===== src/rtl/pipe_pkg.sv =====
// Shared pipeline definitions for the forwarding/hazard logic.
//   FWD_* : operand-mux select codes at the EX stage inputs
//   slot_t: per-stage tracking record {valid, rd, reg_write, is_load}
//   slot_writes(): true when a slot will write a given (non-x0) register
package pipe_pkg;

  localparam int REG_AW_DEF = 5;

  localparam logic [1:0] FWD_RF  = 2'd0;  // ID/EX register-file data
  localparam logic [1:0] FWD_MEM = 2'd1;  // EX/MEM ALU result
  localparam logic [1:0] FWD_WB  = 2'd2;  // MEM/WB writeback value
  localparam logic [1:0] FWD_RET = 2'd3;  // writeback-hold (retired last cycle)

  typedef struct packed {
    logic                  valid;
    logic [REG_AW_DEF-1:0] rd;
    logic                  reg_write;
    logic                  is_load;
  } slot_t;

  function automatic logic slot_writes(input slot_t s, input logic [REG_AW_DEF-1:0] r);
    return s.valid && s.reg_write && (s.rd == r) && (r != '0);
  endfunction

endpackage


===== src/rtl/fwd_match.sv =====
// Combinational priority matcher for one source operand.
//   rs, use_rs         : source register and its use flag (already qualified by id_valid)
//   ex/mem/wb_slot     : in-flight instruction records, youngest first
//   sel                : forwarding select for the operand mux
//   load_hit           : the EX-stage instruction is a load producing this operand
module fwd_match
  import pipe_pkg::*;
(
  input  logic [REG_AW_DEF-1:0] rs,
  input  logic                  use_rs,
  input  slot_t                 ex_slot,
  input  slot_t                 mem_slot,
  input  slot_t                 wb_slot,
  output logic [1:0]            sel,
  output logic                  load_hit
);

  logic unused_is_load;
  assign unused_is_load = mem_slot.is_load ^ wb_slot.is_load;

  // Slots are one stage older by the time this operand reaches EX, so the
  // EX producer is read from EX/MEM, the MEM producer from MEM/WB, and so on.
  always_comb begin
    sel      = FWD_RF;
    load_hit = 1'b0;
    if (use_rs) begin
      if (slot_writes(ex_slot, rs)) begin
        sel      = FWD_MEM;
        load_hit = ex_slot.is_load;
      end else if (slot_writes(mem_slot, rs)) begin
        sel = FWD_WB;
      end else if (slot_writes(wb_slot, rs)) begin
        sel = FWD_RET;
      end
    end
  end

endmodule


===== src/rtl/hazard_fwd_unit.sv =====
// Forwarding and load-use hazard controller for the 5-stage pipeline.
//   clk, rst_n              : core clock, async active-low reset
//   id_*                    : decoded fields of the instruction in ID
//   stall_ext               : memory-side stall, freezes all state
//   flush                   : taken branch/jump, kills the instruction leaving ID
//   fwd_sel_a / fwd_sel_b   : registered operand-mux selects, valid in EX
//   ld_stall                : combinational load-use stall (hold PC, IF/ID)
module hazard_fwd_unit #(
  parameter int REG_AW = pipe_pkg::REG_AW_DEF
) (
  input  logic              clk,
  input  logic              rst_n,
  input  logic              id_valid,
  input  logic [REG_AW-1:0] id_rs1,
  input  logic [REG_AW-1:0] id_rs2,
  input  logic              id_use_rs1,
  input  logic              id_use_rs2,
  input  logic [REG_AW-1:0] id_rd,
  input  logic              id_reg_write,
  input  logic              id_is_load,
  input  logic              stall_ext,
  input  logic              flush,
  output logic [1:0]        fwd_sel_a,
  output logic [1:0]        fwd_sel_b,
  output logic              ld_stall
);
  import pipe_pkg::*;

  slot_t      ex_q, ex_d, mem_q, mem_d, wb_q, wb_d;
  logic [1:0] sel_a_q, sel_a_d, sel_b_q, sel_b_d;
  logic [1:0] match_a, match_b;
  logic       hit_a, hit_b;

  fwd_match u_match_a (
    .rs       (id_rs1),
    .use_rs   (id_use_rs1 && id_valid),
    .ex_slot  (ex_q),
    .mem_slot (mem_q),
    .wb_slot  (wb_q),
    .sel      (match_a),
    .load_hit (hit_a)
  );

  fwd_match u_match_b (
    .rs       (id_rs2),
    .use_rs   (id_use_rs2 && id_valid),
    .ex_slot  (ex_q),
    .mem_slot (mem_q),
    .wb_slot  (wb_q),
    .sel      (match_b),
    .load_hit (hit_b)
  );

  // A flush already replaces the ID instruction with a bubble, so no stall is
  // needed; a frozen pipeline cannot take a stall either.
  assign ld_stall = (hit_a || hit_b) && !flush && !stall_ext;

  always_comb begin
    ex_d    = ex_q;
    mem_d   = mem_q;
    wb_d    = wb_q;
    sel_a_d = sel_a_q;
    sel_b_d = sel_b_q;
    if (!stall_ext) begin
      mem_d = ex_q;
      wb_d  = mem_q;
      if (flush || ld_stall) begin
        ex_d    = '0;
        sel_a_d = FWD_RF;
        sel_b_d = FWD_RF;
      end else begin
        ex_d.valid     = id_valid;
        ex_d.rd        = id_rd;
        ex_d.reg_write = id_reg_write;
        ex_d.is_load   = id_is_load;
        sel_a_d        = match_a;
        sel_b_d        = match_b;
      end
    end
  end

  always_ff @(posedge clk or negedge rst_n) begin
    if (!rst_n) begin
      ex_q    <= '0;
      mem_q   <= '0;
      wb_q    <= '0;
      sel_a_q <= FWD_RF;
      sel_b_q <= FWD_RF;
    end else begin
      ex_q    <= ex_d;
      mem_q   <= mem_d;
      wb_q    <= wb_d;
      sel_a_q <= sel_a_d;
      sel_b_q <= sel_b_d;
    end
  end

  assign fwd_sel_a = sel_a_q;
  assign fwd_sel_b = sel_b_q;

endmodule


===== config.mk =====
export PLATFORM = ihp-sg13g2
export DESIGN_NAME = hazard_fwd_unit
export DESIGN_NICKNAME = d
export VERILOG_FILES = /design/src/rtl/pipe_pkg.sv /design/src/rtl/fwd_match.sv /design/src/rtl/hazard_fwd_unit.sv
export SDC_FILE = /design/constraint.sdc
export NUM_CORES = 1
export LEC_CHECK = 0
export BUFFER_PORTS_ARGS = -buffer_cell sg13g2_buf_2
export CORE_MARGIN = 18
export CORE_UTILIZATION = 50
export DETAILED_ROUTE_END_ITERATION = 8
export PLACE_DENSITY = 0.76
export SYNTH_ARGS = -nofsm -noshare
export SYNTH_HDL_FRONTEND = slang
export SYNTH_SLANG_ARGS = --single-unit

===== constraint.sdc =====
create_clock -name clk -period 1.1 [get_ports clk]
set_input_delay 0.165 -clock clk [delete_from_list [all_inputs] [get_ports clk]]
set_output_delay 0.165 -clock clk [all_outputs]
set_load 0.02 [all_outputs]

# Yosys cells after proc, flatten, opt, wreduce, memory -nomap -nowiden
# Index checks and enable logic that the tools add are counted.
dict set report word_totals {
  register_bits 26
  elab_cells 58
  output_inout_bits 5
  inputBits 24
}
dict set report classes {
  n_mux 15
  n_eq_ne 6
  n_reduce_logical 25
}
# operator count
set ops {}
lappend ops {{$eq 5x5->1} 6}
lappend ops {{$mux 2} 10}
lappend ops {{$logic_and 1x1->1} 19}
lappend ops {{$reduce_bool 5->1} 2}
lappend ops {{$mux 8} 1}
lappend ops {{$mux 1} 4}
lappend ops {{$logic_not 1->1} 2}
lappend ops {{$logic_or 1x1->1} 2}

# Depth between registers and ports, before layout
# Gate-level depths: netlist of the first run.
dict set report depth {
  ltp_word 10
  depth_mapped 6
  ltp_nobuf 5
}

# Cells and area by module
# A second synthesis of the first run with hierarchy kept.
dict set report hier_totals {
  hier_cells 175
  hier_area_um2 3031.9
}
# module cells_each instances seq_area_each_um2 area_per_inst_um2
set by_module_without_submodules {}
lappend by_module_without_submodules {hazard_fwd_unit 91 1 1371.7 2113.8}
lappend by_module_without_submodules {fwd_match 42 2 0.0 459.0}

# Least setup slack after synthesis of the first run
# No wires, ideal clock.
dict set report synth_timing {
  path_type {reg-to-output}
  start {register ex_q[6] (netlist name)}
  end {output port ld_stall}
  arrival_time_ns 0.895
  required_time_ns 0.935
  stages_incl_launch_ff 6
  slack_ns 0.040
  path_buffers 0
  path_cell_list {dfrbpq_1 xor2_1 nor4_2 nand4_1 nand2_1 and2_1}
}
dict set report synth_via {
  elab_chain_cells 8
  elab_cells_between_ends 13
  classes_between {eq/ne (2); mux (4); reduce/logical (7)}
}
# element line_no
set synth_rtl {}
lappend synth_rtl {{start: declaration} hazard_fwd_unit.sv:29} ;# slot_t ex_q, ex_d, mem_q, mem_d, wb_q, wb_d;
lappend synth_rtl {{start signal: assignment} hazard_fwd_unit.sv:84} ;# ex_q <= '0;
lappend synth_rtl {{start signal: assignment} hazard_fwd_unit.sv:90} ;# ex_q <= ex_d;
lappend synth_rtl {{$eq 5x5->1} pipe_pkg.sv:22} ;# return s.valid && s.reg_write && (s.rd == r) && (r != '0);
lappend synth_rtl {{$logic_and 1x1->1 (2 in series)} pipe_pkg.sv:22}
lappend synth_rtl {{$mux 1} fwd_match.sv:27} ;# if (slot_writes(ex_slot, rs)) begin
lappend synth_rtl {{$mux 1} fwd_match.sv:26} ;# if (use_rs) begin
lappend synth_rtl {{$logic_or 1x1->1 (*)} hazard_fwd_unit.sv:56} ;# assign ld_stall = (hit_a || hit_b) && !flush && !stall_ext;
lappend synth_rtl {{$logic_and 1x1->1 (*) (2 in series)} hazard_fwd_unit.sv:56}
lappend synth_rtl {{end: declaration} hazard_fwd_unit.sv:25} ;# output logic ld_stall
# Every way passes the cells marked *; elsewhere a longest branch is shown, timed or not.

# Final worst setup path of the first run
dict set report layout_timing {
  start {register ex_q[5] (netlist name)}
  end {output port ld_stall}
}
# Same word-level chain as after synthesis.

==> flow_summary.ini, run 1 <==
[synthesis]
synth_top_area_share = 0.4785
synthXorXnorAreaFrac = 0.1527
synthSimpleGateAreaFrac = 0.1718
synth_mux_area_frac = 0.09612
synth_cell_types = 21
synth_area_leader_cell = dfrbpq_1
ys.flop_type = dfrbpq_1
synth_area_um2 = 2662
syn_nets = 172
seq_area_frac_synth = 0.4785
synth_compound_area_frac = 0.06678
yosysWarnings = 1
synth_comb_area_leader = simple AND/OR/NAND/NOR gates
syn_inst = 148
ys_seq_elements = 26
avgSynthCellArea_um2 = 17.98
yosys-top-cells-area = dfrbpq_1 48%, xnor2_1 9.8%, mux2_1 8.9%

[sta]
maxSlewViolCount = 0
report.final.hold_viol_count = 0
holdWs_ns = 0.1399
fin_skew_ns = 0.004946
fmax_mhz = 774.9
worst_pin_slew_ns = 0.2448
setup_violations = 13
fin_crit_sh = 1.173
fin_crit_ns = 1.291
slew_headroom = 0.9024
final.setup.tns_ns = -0.5680
drv_fanout = 0
timing.final.ws_setup_ns = -0.1905
rsz0062_at_grt = true

[global_route]
grt_usage = 0.06786
overflow = 0
grt_pass1_vias = 1351
grt_max_degree = 9
grt_pass1_wl_um = 8978
antenna_found_initial = 0

[routing]
routedWlPerCell_um = 25.03
vias = 1294
detail-route-antenna-nets = 0
firstDrtPassIters = 4
viasPerCell = 5.909
dr.first_iter.drc_count = 94
drc = 0
wl_um = 5482

[floorplan]
die_h_um = 109.0
initial_utilization = 0.5113
rows = 19
tap-cell-count = 0
core_area_um2 = 5206
die_area_um2 = 11870
num_io_pins = 29
die_x_um = 109.0

[clock_network]
cts-htree-levels = 2
root_buffer = buf_4
cts_tree = built
holdBufCountCts = 0
path_clk_slew_ns = 0.05
cts_buffer_depth = 2
numClockSinks = 26
cts_buffers = 5
clk_latency_ns = 0.19

[worst_hold_path]
holdCritPathClass = primary input to flip-flop
holdPathStages = 3

[place]
dp_hpwl_um = 4369
gp_congestion = 0.4909
dp_slack_ns = -0.1203
io_buffers = 28
place_area_um2 = 3153

[status]
status = finished, violations left
violations = setup timing

[finish]
fillers = 281
area_growth_pct = 23.79
drive_gt1_frac = 0.1963
fin_nets = 243
antenna_cells = 0
final_area_um2 = 3295

[setup_path]
cp_slowest_cell = dfrbpq_2
startpoint_type = flip-flop
cp.arrival_ns = 1.13
endpoint_kind = primary output
cp_top_family = simple AND/OR/NAND/NOR gates
cp_cell_sequence = or2_1 -> a221oi_1 -> nand4_1 -> nand2_1 -> and2_1 -> buf_8
cp.required_ns = 0.94
crit_cells = 6
reg2regPathDepth = 7
critical-path-max-stage-delay_ns = 0.21
crit_type = flip-flop to primary output
cp_max_fo = 5
crit_buf_inv = 1

[power]
p_total_mw = 2.098
leakage_nw = 134.2
vdd_drop_max_v = 0.005604
powerDensity_nw_per_um2 = 636.8

[run]
max_cap_violations = 0
==> worst paths after layout <==
path / startpoint / endpoint / slack [ns]
worst max-delay path: ex_q[5]$_DFFE_PN0N_ / ld_stall / -0.19
worst min-delay path: id_rd[1] / ex_q[3]$_DFFE_PN0N_ / 0.14
worst max register to register: ex_q[5]$_DFFE_PN0N_ / ex_q[2]$_DFFE_PN0N_ / -0.06
worst min register to register: fwd_sel_a[1]$_DFFE_PN0N_ / fwd_sel_a[1]$_DFFE_PN0N_ / 0.30
max in group asynchronous: rst_n / fwd_sel_a[1]$_DFFE_PN0N_ / 0.60
min in group asynchronous: rst_n / wb_q[4]$_DFFE_PN0N_ / 0.18
==> sequential cells by signal, indices dropped and copies added, names as in the netlist <==
name and cells:
fwd_sel_b 2, wb_q 7, fwd_sel_a 2, mem_q 7, ex_q 8
==> metal layers <==
layer / routed length, um / global-route usage / share of wire
Metal5: 0 / 0 / 0
Metal4: 252 / 0 / 0.046
Metal3: 2096 / 0.09002 / 0.38
Metal2: 3133 / 0.1964 / 0.57
==> cells in the mapped netlist, types with 3 or more instances <==
cell type  count
and2_1         5
buf_1          3
dfrbpq_1      26
inv_1         10
mux2_1        13
nand2_1       19
nand3_1        3
nand4_1        8
nor4_1         4
o21ai_1       14
xnor2_1       18
xor2_1        10
==> final cells by class <==
cell class / instances / area [um^2] / area share
clock buffers: 5 / 72.58 / 0.02203
clock inverters: 2 / 10.89 / 0.003304
inverters: 10 / 54.43 / 0.01652
multi-input cells: 108 / 1297 / 0.3937
flip-flops and latches: 26 / 1281 / 0.3888
repair buffers: 68 / 578.8 / 0.1757
==> placed cells by master, fill, tap and decap left out, drive strengths merged <==
master  Yosys  layout
or2         2       2
dfrbpq     26      26
nor3        2       2
nand4       8       8
mux2       14      14
nor2        1       1
a22oi       2       2
nand2      19      19
and2        5       5
xnor2      18      18
or4         2       2
inv        10      12
buf         4      73
o21ai      14      14
nor4        6       6
a221oi      2       2
xor2       10      10
nand3       3       3
==> kinds of logic after synthesis <==
group,count (synthesis)
AND/OR/NAND/NOR,48
XOR/XNOR,28
flip-flops,26
AO/OA/AOI/OAI,18
multiplexers,14
buffers and inverters,14
==> power by group <==
part	switching, mW	internal (mW)
Combinational	0.127	0.150
Clock	0.205	0.174
Sequential	0.0581	1.38
==> repair_timing <==
action / CTS / global route
setup endpoints to repair: 13 / 13
setup buffers: 6 / 2
pin swaps: 6 / 5
gates resized for setup: 3 / 2
==> tightest hold or removal path, delay by kind of cell <==
| kind | cells | cell delay, ns |
|---|---|---|
| AOI/OAI and AO/OA | 1 | 0.05 |
| buffers and inverters | 2 | 0.09 |
==> through the flow <==
stage | utilization | cells
after global placement | 0.6058 | 207
after CTS | 0.6337 | 220
after global routing | 0.6330 | 219
after detailed placement | 0.6058 | 207
after floorplan | - | 148
final | 0.6330 | 219
Note: power is estimated with default switching activity, not from simulation.
==> run 2: changes to the inputs <==
- CORE_ASPECT_RATIO: unset -> 1.1
- GPL_TIMING_DRIVEN: unset -> 0
==> run 2 against run 1 <==
- final area down 5.9%
- combinational power fell by 11%
- the flow still finishes with violations (setup timing)
- largest cell class unchanged
- non-clock buffer count shrank 23
- critical path depth unchanged
- critical path type unchanged
- global-route usage is 0.31 points lower
==> flow_summary.ini, run 2 (synthesized netlist as in run 1, its figures left out) <==
[floorplan]
tap-cell-count = 0
initial_utilization = 0.5094
num_io_pins = 29
die_h_um = 112.5
core_area_um2 = 5225
die_x_um = 105.6
rows = 20
die_area_um2 = 11880

[sta]
rsz0062_at_grt = true
fin_crit_ns = 1.321
setup_violations = 13
timing.final.ws_setup_ns = -0.2207
maxSlewViolCount = 0
fmax_mhz = 757.2
report.final.hold_viol_count = 0
slew_headroom = 0.8983
fin_crit_sh = 1.201
fin_skew_ns = 0.004593
final.setup.tns_ns = -1.339
worst_pin_slew_ns = 0.2550
drv_fanout = 0

[finish]
antenna_cells = 0
top_register = ex_q
reg_top3 = ex_q (8), mem_q (7), wb_q (7)
largest_reg_flops = 8
layout_common_cells = 28 x buf_2, 23 x dfrbpq_1, 19 x nand2_1, 18 x xnor2_1, 16 x buf_1
drive_gt1_frac = 0.2041
area_growth_pct = 16.43
fin_nets = 220
layout_commonest_cell = buf_2

[place]
dp_hpwl_um = 4097
io_buffers = 27
dp_slack_ns = -0.1747
gp_congestion = 0.4784

[setup_path]
endpoint_kind = primary output
cp.required_ns = 0.94
startpoint_type = flip-flop
crit_type = flip-flop to primary output
cp.arrival_ns = 1.16
cp_max_fo = 4

[global_route]
antenna_found_initial = 0
grt_pass1_vias = 1259
overflow = 0
grt_max_degree = 9
grt_pass1_wl_um = 8035
grt_usage = 0.06480

[routing]
firstDrtPassIters = 4
wl_metal4_um = 289
routedWlPerCell_um = 26.22
wl_metal2_um = 2729
drc = 0
wl_um = 5140
vias = 1219
viasPerCell = 6.219
wl_metal3_um = 2119
dr.first_iter.drc_count = 76
detail-route-antenna-nets = 0

[clock_network]
holdBufCountCts = 0
cts_buffer_depth = 2
cts-htree-levels = 2
clk_latency_ns = 0.20
root_buffer = buf_4
path_clk_slew_ns = 0.05
cts_tree = built
numClockSinks = 26
cts_buffers = 5

[power]
vdd_drop_max_v = 0.004486
leakage_nw = 148.3
powerDensity_nw_per_um2 = 665.9

[worst_hold_path]
holdCritPathClass = primary input to flip-flop

[status]
status = finished, violations left
violations = setup timing

[run]
max_cap_violations = 0
==> run 2: critical path: stages, from the launching register on <==
cell and delay, ns:
dfrbpq_1 0.23, xor2_1 0.13, nor4_2 0.19, nand4_1 0.16, nand2_1 0.07, and2_1 0.09
buf_2 0.09
==> run 2: repair_timing <==
item                       in CTS  in global routing
setup buffers                   5                  1
pin swaps                       6                  4
setup endpoints to repair      13                 13
gates resized for setup         3                  1
==> run 2: report_power, final <==
| group | internal (mW) | switching [mW] | total (mW) |
|---|---|---|---|
| logic | 0.134 | 0.113 | 0.247 |
| clock network | 0.173 | 0.195 | 0.369 |
| registers | 1.38 | 0.0628 | 1.45 |
| total | 1.69 | 0.371 | 2.06 |
==> run 2: routing by layer <==
metal | up-vias | part of all wire | GRT usage
Metal1 | 631 | - | -
Metal2 | 534 | 0.53 | 0.1745
Metal3 | 52 | 0.41 | 0.09252
Metal4 | 2 | 0.056 | 0.002902
Metal5 | - | 0.00039 | 0
==> run 2: final timing paths <==
kind | from | end | slack (ns) | cells after the start
setup / recovery | ex_q[2]$_DFFE_PN0N_ | ld_stall | -0.22 | 6
hold / removal | id_rd[3] | ex_q[5]$_DFFE_PN0N_ | 0.13 | 3
setup reg to reg | ex_q[3]$_DFFE_PN0N_ | ex_q[4]$_DFFE_PN0N_ | -0.14 | 8
hold reg to reg | fwd_sel_b[0]$_DFFE_PN0N_ | fwd_sel_b[0]$_DFFE_PN0N_ | 0.30 | 2
max in group asynchronous | rst_n | fwd_sel_a[1]$_DFFE_PN0N_ | 0.54 | 3
min in group asynchronous | rst_n | wb_q[5]$_DFFE_PN0N_ | 0.40 | 3
==> run 2: area by class of cell <==
type	count	area, um^2
buffer	4	36.29
timing repair buffer	41	348.4
clock inverter	2	10.89
sequential	26	1279
inverter	10	54.43
fill	279	2126
multi-input combinational	108	1297
clock buffer	5	72.58
==> run 2: stage by stage <==
step / utilization / total power [mW] / cell area, um^2 / hold WS, ns / cells
2_1_floorplan: - / 1.599 / 2662 / 0.2620 / 148
3_3_place_gp: 0.5563 / 1.684 / 2907 / 0.2798 / 175
3_5_place_dp: 0.5674 / 1.703 / 2965 / 0.2884 / 183
4_1_cts: 0.5913 / 2.070 / 3090 / 0.1288 / 195
5_1_grt: 0.5931 / 2.147 / 3099 / 0.1192 / 196
6_report: 0.5931 / 2.063 / 3099 / 0.1338 / 196
